## config.mk

```make
export PLATFORM = ihp-sg13g2
export DESIGN_NAME = coin_credit_unit
export DESIGN_NICKNAME = d
export VERILOG_FILES = /design/src/rtl/coin_credit_unit.sv
export SDC_FILE = /design/constraint.sdc
export NUM_CORES = 1
export LEC_CHECK = 0
export BUFFER_PORTS_ARGS = -buffer_cell sg13g2_buf_2
export CAP_MARGIN = 5
export CORE_MARGIN = 25
export CORE_UTILIZATION = 55
export CTS_BUF_LIST = sg13g2_buf_8
export DETAILED_ROUTE_END_ITERATION = 12
export PLACE_DENSITY_LB_ADDON = 0.25
export SYNTH_ARGS = -nofsm -noshare
export SYNTH_HDL_FRONTEND = slang
export SYNTH_SLANG_ARGS = --single-unit
```

## constraint.sdc

```tcl
create_clock -name c -period 1.5 [get_ports c]
set_input_delay 0.15 -clock c [delete_from_list [all_inputs] [get_ports c]]
set_output_delay 0.15 -clock c [all_outputs]
set_load 0.1 [all_outputs]
```

## src/rtl/coin_credit_unit.sv

```systemverilog
// coin_credit_unit: accumulates inserted coins into a credit register and
// resolves buy/cancel requests against a fixed price. The resulting outcome
// code and change amount are held under a valid/ack handshake until the
// downstream vending machine consumes them.
module coin_credit_unit #(
    parameter int unsigned CW         = 8,
    parameter int unsigned PRICE      = 15,
    parameter int unsigned MAX_CREDIT = 40
) (
    input  logic          c,
    input  logic          r,
    input  logic          coin_valid,
    input  logic [1:0]    coin_code,
    input  logic          buy,
    input  logic          cancel,
    input  logic          ack,
    output logic [CW-1:0] credit,
    output logic          coin_reject,
    output logic          out_valid,
    output logic [1:0]    out_code,
    output logic [CW-1:0] change
);

    typedef enum logic {
        COLLECT = 1'b0,
        HOLD    = 1'b1
    } state_t;

    typedef enum logic [1:0] {
        SALDO_INSUF  = 2'b00,
        TROCO_REC    = 2'b01,
        DOCE_COMP    = 2'b10,
        DOCE_E_TROCO = 2'b11
    } outcome_t;

    localparam logic [CW-1:0] priceVal = CW'(PRICE);
    localparam logic [CW:0]   maxVal   = (CW+1)'(MAX_CREDIT);

    state_t        state, stateNext;
    logic [CW-1:0] creditNext;
    logic          coinRejectNext;
    logic          outValidNext;
    logic [1:0]    outCodeNext;
    logic [CW-1:0] changeNext;

    logic [CW:0]   coinVal;
    logic [CW:0]   coinSum;

    // Coin value decode and overflow-free sum one bit wider than the credit.
    always_comb begin
        coinVal = '0;
        case (coin_code)
            2'b00:   coinVal = (CW+1)'(1);
            2'b01:   coinVal = (CW+1)'(2);
            2'b10:   coinVal = (CW+1)'(5);
            default: coinVal = (CW+1)'(10);
        endcase
        coinSum = {1'b0, credit} + coinVal;
    end

    // Next-state and next-output logic; requests only act in COLLECT.
    always_comb begin
        stateNext      = state;
        creditNext     = credit;
        coinRejectNext = 1'b0;
        outValidNext   = out_valid;
        outCodeNext    = out_code;
        changeNext     = change;

        case (state)
            COLLECT: begin
                // A cancel with zero credit is a no-op, so it does not block
                // a simultaneous buy or coin.
                if (cancel && (credit != '0)) begin
                    stateNext      = HOLD;
                    outValidNext   = 1'b1;
                    outCodeNext    = TROCO_REC;
                    changeNext     = credit;
                    creditNext     = '0;
                    coinRejectNext = coin_valid;
                end else if (buy) begin
                    stateNext      = HOLD;
                    outValidNext   = 1'b1;
                    coinRejectNext = coin_valid;
                    if (credit < priceVal) begin
                        outCodeNext = SALDO_INSUF;
                        changeNext  = '0;
                    end else if (credit == priceVal) begin
                        outCodeNext = DOCE_COMP;
                        changeNext  = '0;
                        creditNext  = '0;
                    end else begin
                        outCodeNext = DOCE_E_TROCO;
                        changeNext  = credit - priceVal;
                        creditNext  = '0;
                    end
                end else if (coin_valid) begin
                    if (coinSum <= maxVal) begin
                        creditNext = coinSum[CW-1:0];
                    end else begin
                        coinRejectNext = 1'b1;
                    end
                end
            end
            HOLD: begin
                coinRejectNext = coin_valid;
                if (ack) begin
                    stateNext    = COLLECT;
                    outValidNext = 1'b0;
                    outCodeNext  = SALDO_INSUF;
                    changeNext   = '0;
                end
            end
            default: begin
                stateNext = COLLECT;
            end
        endcase
    end

    // State and registered outputs; synchronous reset overrides everything.
    always_ff @(posedge c) begin
        if (r) begin
            state       <= COLLECT;
            credit      <= '0;
            coin_reject <= 1'b0;
            out_valid   <= 1'b0;
            out_code    <= SALDO_INSUF;
            change      <= '0;
        end else begin
            state       <= stateNext;
            credit      <= creditNext;
            coin_reject <= coinRejectNext;
            out_valid   <= outValidNext;
            out_code    <= outCodeNext;
            change      <= changeNext;
        end
    end

endmodule

```

==> impl_metrics.ini, run 1 <==
[timing]
hold_viol_final = 0
relSlewSlack = 0.872
worstMarginPinSlew_ps = 321
fin_tns_setup_ps = 0
fmax_ghz = 0.692
drv_fanout = 0
fin_skew_ps = 2.45
setup_viol = 0
min_period_ps = 1450
slew_violations = 0
fin_crit_sh = 0.963

[logic_synthesis]
ys_warn_count = 1
ys_ff_latch = 21
postSynthAreaPerCell_um2 = 14.7
syn_area_mm2 = 0.00241
ys_seq_area_frac = 0.426
ys_types = 34
synth_flop_cell = dfrbpq_1
synth_cells = 164

[final_layout]
layout_commonest_cell = buf_2
multi_input_area_mm2 = 0.00126
antennaDiodeCount = 0
n_fill_cell = 197
regArea_mm2 = 0.00104
drive_gt1_frac = 0.247
fin_nets = 242
area_growth_pct = 28.6
final_cell_mix = 34 x buf_2, 21 x tiehi, 17 x nor2_1, 17 x buf_1, 14 x nand3_1
fin_cells = 235

[min_path]
hp-start = cancel
holdPathStages = 3
holdCritPathClass = primary input to flop
min_to = change[3]

[power_and_ir_drop]
max-vdd-ir-drop_uv = 4110
power_density_mw_per_mm2 = 461
p_leak_uw = 0.0880

[grt]
grtUsageTotal = 0.0562
grt_pass1_wl_um = 8600
antenna_found_initial = 0
overflow = 0
grt_pass1_vias = 1361
grt_max_degree = 9

[cts]
clock-sinks = 21
cts_tree = built
cts_buffers = 5
htree_levels = 2
clkTransAtPathRegs_ps = 30
clk_latency_ps = 140
cts_root_buf = buf_8
ctsLongestPathBuffers = 2

[run_status]
outcome = finished clean

[die]
initial_utilization = 0.571
die_h_um = 116
ios = 28
die_w_um = 116
nWellTaps = 0
core-area_mm2 = 0.00423
rows = 17
die-area_mm2 = 0.0135

[critical_path]
rr_startpoint = credit[2]
critical_path_class = flop to flop
reg2reg_to = credit[4]
r2r_slack_ps = 50
critPathLaunchType = flop
worst_ep_arrival_time_ps = 1460
crit_fanout = 8
cp.required_ps = 1510
cp-end-kind = flop
r2r.worst_path.cells = 10

[drt]
drt_wl_total_um = 5460
wl_per_cell_um = 23.2
postRouteAntennaNets = 0
via_count = 1410
via_per_inst = 6.00
dr.first_iter.drc_count = 117
first_pass_iters = 4
drc = 0

[placement]
placed_cells = 222
dpl.hpwl_um = 4170
port_buffers = 27
place_congestion = 0.502

[run]
drv_cap = 0
flip-flops by register name, summed over array words and instances, names as in the netlist:
name,count
credit,8
coin_reject,1
out_code,2
change,8
out_valid,1
state,1
worst max-delay path by stage:
stage / from / end / slack [ps] / cells after the start
global route: credit[2] / credit[4] / -20 / 10
CTS: credit[2] / credit[0] / 30 / 9
global placement: credit[3] / credit[0] / 70 / 9
floorplan: credit[3] / credit[5] / 50 / 8
detailed placement: credit[2] / credit[0] / -20 / 9
finish: credit[2] / credit[4] / 50 / 10
synth_stat cells, types with 3 or more instances:
cell type	number	area (um^2)
or2_1	3	27.2
inv_1	7	38.1
o21ai_1	12	109
nand2b_1	5	45.4
buf_2	6	54.4
a21o_1	6	76.2
nor3_1	3	27.2
nor4_1	3	32.7
a221oi_1	3	43.5
nor2_1	17	123
and2_1	4	36.3
dfrbpq_1	21	1030
buf_1	3	21.8
nor2b_1	6	54.4
nand2_1	8	58.1
nand4_1	3	32.7
nand3_1	14	127
a22oi_1	8	86.8
a21oi_1	13	118
stage by stage:
stage               instance area, um^2  hold slack (ps)  setup WS (ps)  total power, uW  utilization
floorplan                          2570              264           51.8              961            -
global placement                   2880              289           72.1             1010        0.682
detailed placement                 2880              293          -16.9             1010        0.682
CTS                                3030              220           25.2             1420        0.717
global route                       3100              216          -17.5             1490        0.735
finish                             3100              227           54.9             1430        0.735
cell type report:
type / instances / area share
tie cells: 21 / 0.0491
clock inverters: 3 / 0.00526
flip-flops and latches: 21 / 0.336
repair buffers: 53 / 0.151
multi-input cells: 125 / 0.407
inverters: 7 / 0.0129
clock buffers: 5 / 0.0380
critical path, stage by stage (launching register included):
cell,delay (ps)
dfrbpq_2,230
buf_8,100
buf_1,80
a22oi_1,80
o21ai_1,150
nand3_1,120
a22oi_1,150
buf_2,120
buf_2,90
a221oi_1,90
o21ai_1,100
metal layers:
metal | vias to the layer above | global-route usage | wire (um) | share of wire
Metal2 | 633 | 0.145 | 2830 | 0.52
Metal1 | 719 | - | - | -
Metal4 | 0 | 0.000680 | 294 | 0.054
Metal3 | 58 | 0.0858 | 2340 | 0.43
Metal5 | - | 0 | 0 | 0
what timing repair did:
item                                    CTS  global route
setup buffers                             2             3
pin swaps                                 1             7
endpoints found under the setup margin    2            16
resized for setup                         0            13
hold buffers                              0             0
power breakdown:
part           switching, uW  internal [uW]
Sequential              11.0            783
Clock                    152            252
Combinational            155           77.3
Total                    318           1110
logic make-up after synthesis:
| group | count (synthesis) | synth area share |
|---|---|---|
| AOI/OAI and AO/OA | 44 | 0.192 |
| DFF | 21 | 0.426 |
| muxes | 2 | 0.0150 |
| buffers and inverters | 17 | 0.0534 |
| and+or+nand+nor | 76 | 0.293 |
| other | 1 | 0.00301 |
| xor gates and xnor gates | 3 | 0.0180 |
Note: power is estimated with default switching activity, not from simulation.
==> run 2: changes to the inputs <==
- MAX_ROUTING_LAYER: unset -> Metal4
==> run 2 against run 1 <==
Non-clock buffer count is the same. Clock power is essentially flat. Sequential share of layout area is the same. Worst hold slack lost 3.2 ps. Total power grew 0.20%. Via count grew 1.3%. Fmax shrank 0.75%. Design area is the same. Combinational power is essentially flat. Clock skew grew 0.69 ps. Sequential power is essentially flat.
==> impl_metrics.ini, run 2 (same netlist as run 1, synthesis figures left out) <==
[run_status]
outcome = finished clean

[critical_path]
crit_chain = buf_8 -> buf_1 -> a22oi_1 -> o21ai_1 -> nand3_1 -> a22oi_1 -> buf_2 -> buf_2 -> a221oi_1 -> o21ai_1
critPathLaunchType = flop
cp-end-kind = flop
worst_ep_arrival_time_ps = 1470
cp_slowest_stage_delay_ps = 230
critical_path_class = flop to flop
cp.required_ps = 1510
crit_path_top_delay_cell = dfrbpq_2
path_delay_family = compound AO/OA/AOI/OAI gates
cp_num_buf_inv = 4
crit_fanout = 8

[timing]
min_period_ps = 1460
fin_crit_sh = 0.971
hold_viol_final = 0
relSlewSlack = 0.869
worstMarginPinSlew_ps = 328
slew_violations = 0
setup_viol = 0
fin_tns_setup_ps = 0
fmax_ghz = 0.687
fin_skew_ps = 3.14
drv_fanout = 0

[drt]
via_per_inst = 6.08
via_count = 1429
wl_per_cell_um = 23.3
drt_wl_total_um = 5490
first_pass_iters = 4
drc = 0
postRouteAntennaNets = 0
dr.first_iter.drc_count = 122

[cts]
clkTransAtPathRegs_ps = 30
clk_latency_ps = 140
htree_levels = 2
clock-sinks = 21
cts_buffers = 5
cts_hold_buf = 0
ctsLongestPathBuffers = 2
cts_tree = built
cts_root_buf = buf_8

[final_layout]
fin_nets = 242
top_regs = change (8), credit (8), out_code (2)
n_fill_cell = 197
fin_cells = 235
regArea_mm2 = 0.00104
area_growth_pct = 28.6
drive_gt1_frac = 0.247
layout_commonest_cell = buf_2
multi_input_area_mm2 = 0.00126
antennaDiodeCount = 0
final_cell_mix = 34 x buf_2, 21 x tiehi, 17 x nor2_1, 17 x buf_1, 14 x nand3_1

[placement]
dpl.hpwl_um = 4170
place_congestion = 0.620
placed_cells = 222
port_buffers = 27

[power_and_ir_drop]
power_density_mw_per_mm2 = 462
max-vdd-ir-drop_uv = 4120
p_leak_uw = 0.0880

[die]
nWellTaps = 0
core-area_mm2 = 0.00423
ios = 28
rows = 17
die-area_mm2 = 0.0135
die_w_um = 116
initial_utilization = 0.571
die_h_um = 116

[grt]
grt_pass1_wl_um = 8620
grtUsageTotal = 0.0782
grt_pass1_vias = 1381
antenna_found_initial = 0
grt_max_degree = 9
overflow = 0

[min_path]
holdCritPathClass = primary input to flop

[run]
drv_cap = 0
## run 2: cell counts in the layout (fill, tap and decap cells not counted)
Identical to the previous run, type by type.
## run 2: routing by layer
layer   GRT usage  vias up  routed length (um)
Metal5          -        -                   0
Metal4   0.000680        0                 300
Metal3     0.0850       54                2350
Metal2      0.147      658                2830
Metal1          -      717                   -
## run 2: layout make-up
type                            instances  area share
Timing Repair Buffer                   53       0.151
Multi-Input combinational cell        125       0.407
Inverter                                7      0.0129
Tie cell                               21      0.0491
Clock buffer                            5      0.0380
Clock inverter                          3     0.00526
Sequential cell                        21       0.336
## run 2: report_power, final
part           internal (uW)  switching (uW)
Sequential               783            11.4
Clock                    252             154
Combinational           77.3             156
## run 2: stage by stage
step,utilization,instance area [um^2],hold WS (ps),setup slack (ps),total power (uW)
finish,0.735,3100,224,44.0,1430
global route,0.735,3100,216,-17.9,1490
CTS,0.717,3030,220,25.2,1420
detailed placement,0.682,2880,293,-16.9,1010
global placement,0.682,2880,289,72.1,1010
floorplan,-,2570,264,51.8,961
## run 2: worst paths after layout
path	start	to	slack, ps	cells after the start
setup / recovery	credit[2]	credit[4]	40	10
hold / removal	cancel	change[3]	220	3
setup reg to reg	credit[2]	credit[4]	40	10
hold reg to reg	out_code[1]	out_code[1]	300	2
## run 2: timing repair
action	in CTS	in global routing
pin swaps	1	7
gates resized for setup	0	13
endpoints found under the setup margin	2	16
setup buffers	2	3
## run 2: worst reg2reg max path, delay by kind of cell, from the launching register on
kind | cells | stage delay (ps)
DFF | 1 | 230
and+or+nand+nor | 1 | 120
AOI/OAI and AO/OA | 5 | 570
buffers and inverters | 4 | 400
==> run 3: changes to the inputs <==
- CORE_ASPECT_RATIO: unset -> 1.75
- CORE_UTILIZATION: 55 -> 30
==> run 3 against run 2 <==
First-iteration DRC count shrank 25%. Sequential power is essentially flat. Critical endpoint is now credit[2]. Largest power group unchanged. Routed wire length grew 3.7%. Flip-flop and latch count is the same.
==> impl_metrics.ini, run 3 (same netlist as run 1, synthesis figures left out) <==
[run_status]
outcome = finished clean

[final_layout]
fin_area_mm2 = 0.00312
area_growth_pct = 29.4
regArea_mm2 = 0.00104
antennaDiodeCount = 0
n_fill_cell = 547
final_cell_mix = 35 x buf_2, 23 x buf_1, 21 x tiehi, 17 x nor2_1, 14 x nand3_1
utilization = 0.397
multi_input_area_mm2 = 0.00127
layout_commonest_cell = buf_2
top_regs = change (8), credit (8), out_code (2)
drive_gt1_frac = 0.238
fin_nets = 247

[timing]
fin_skew_ps = 6.19
fmax_ghz = 0.717
hold_viol_final = 0
min_period_ps = 1400
drv_fanout = 0
slew_violations = 0
rsz0062_at_grt = true
worstMarginPinSlew_ps = 235
whs_ps = 224
setup_viol = 0
fin_crit_sh = 0.930
relSlewSlack = 0.906

[drt]
metal3_length_um = 1690
drt-metal2-wl_um = 3630
routed-wl-metal4_um = 377
first_pass_iters = 4
via_per_inst = 5.70
via_count = 1367
drt_wl_total_um = 5690
wl_per_cell_um = 23.7
top_layer = Metal4
postRouteAntennaNets = 0
dr.first_iter.drc_count = 92
drc = 0

[placement]
port_buffers = 27
place_congestion = 0.582
dpl.hpwl_um = 4630
place_area_mm2 = 0.00291

[die]
rows = 31
initial_utilization = 0.306
nWellTaps = 0
core-area_mm2 = 0.00787
ios = 28
die_h_um = 169
die-area_mm2 = 0.0199
die_w_um = 118

[critical_path]
cp.required_ps = 1520
critical_path_class = flop to flop
critPathLaunchType = flop
cp-end-kind = flop
worst_ep_arrival_time_ps = 1420
crit_fanout = 6

[min_path]
holdCritPathClass = primary input to flop

[cts]
clk_latency_ps = 150
ctsLongestPathBuffers = 2
cts_buffers = 5
htree_levels = 2
cts_hold_buf = 0
clkTransAtPathRegs_ps = 30
cts_root_buf = buf_8
clock-sinks = 21
cts_tree = built

[power_and_ir_drop]
power_density_mw_per_mm2 = 462
p_leak_uw = 0.301
max-vdd-ir-drop_uv = 1730

[grt]
grt_max_degree = 9
overflow = 0
grt_pass1_vias = 1286
grtUsageTotal = 0.0563
antenna_found_initial = 0
grt_pass1_wl_um = 8680

[run]
drv_cap = 0
run 3: changes by cell type in the layout (fill, tap and decap cells not counted), sizes merged:
| cell | previous run | this run |
|---|---|---|
| buf | 58 | 63 |
run 3: what timing repair did:
action / 4_1_cts / 5_1_grt
setup endpoints to repair: 1 / 15
pin swaps: 1 / 3
setup buffers: 0 / 6
resized for setup: 1 / 7
run 3: critical path, cell delays in order (launching register included):
cell	delay, ps
dfrbpq_2	210
nor4_2	150
buf_2	120
a21oi_2	90
nor2b_1	110
nor3_2	170
and2_1	160
a21o_2	120
a21o_1	140
run 3: final timing paths:
check	from	to	slack (ps)	depth (start not counted)
worst max-delay path	credit[1]	credit[2]	100	8
worst min register to register	change[7]	change[7]	290	2
worst min-delay path	ack	state	220	4
worst max register to register	credit[1]	credit[2]	100	8
run 3: cell type report:
type,instances,share of cell area
Multi-Input combinational cell,125,0.407
Inverter,7,0.0122
Tie cell,21,0.0488
Clock inverter,3,0.00523
Clock buffer,5,0.0378
Sequential cell,21,0.334
Timing Repair Buffer,58,0.155
run 3: metrics by stage:
stage	cells	power, uW	worst slack, ps	setup TNS, ps
after detailed placement	226	1020	-15.3	-15.3
after CTS	234	1440	8.70	0
final	240	1440	105	0
after global routing	240	1510	-13.4	-17.7
after floorplan	184	961	51.8	0
after global placement	226	1020	-56.6	-93.4
run 3: per-layer routing:
metal,up-vias,track usage
Metal4,0,0
Metal5,-,-
Metal3,67,0.0423
Metal1,729,-
Metal2,571,0.131
run 3: where the power goes:
part	internal [uW]	total, uW	switching, uW
Combinational	78.0	235	157
Sequential	783	792	9.23
Clock	252	417	164
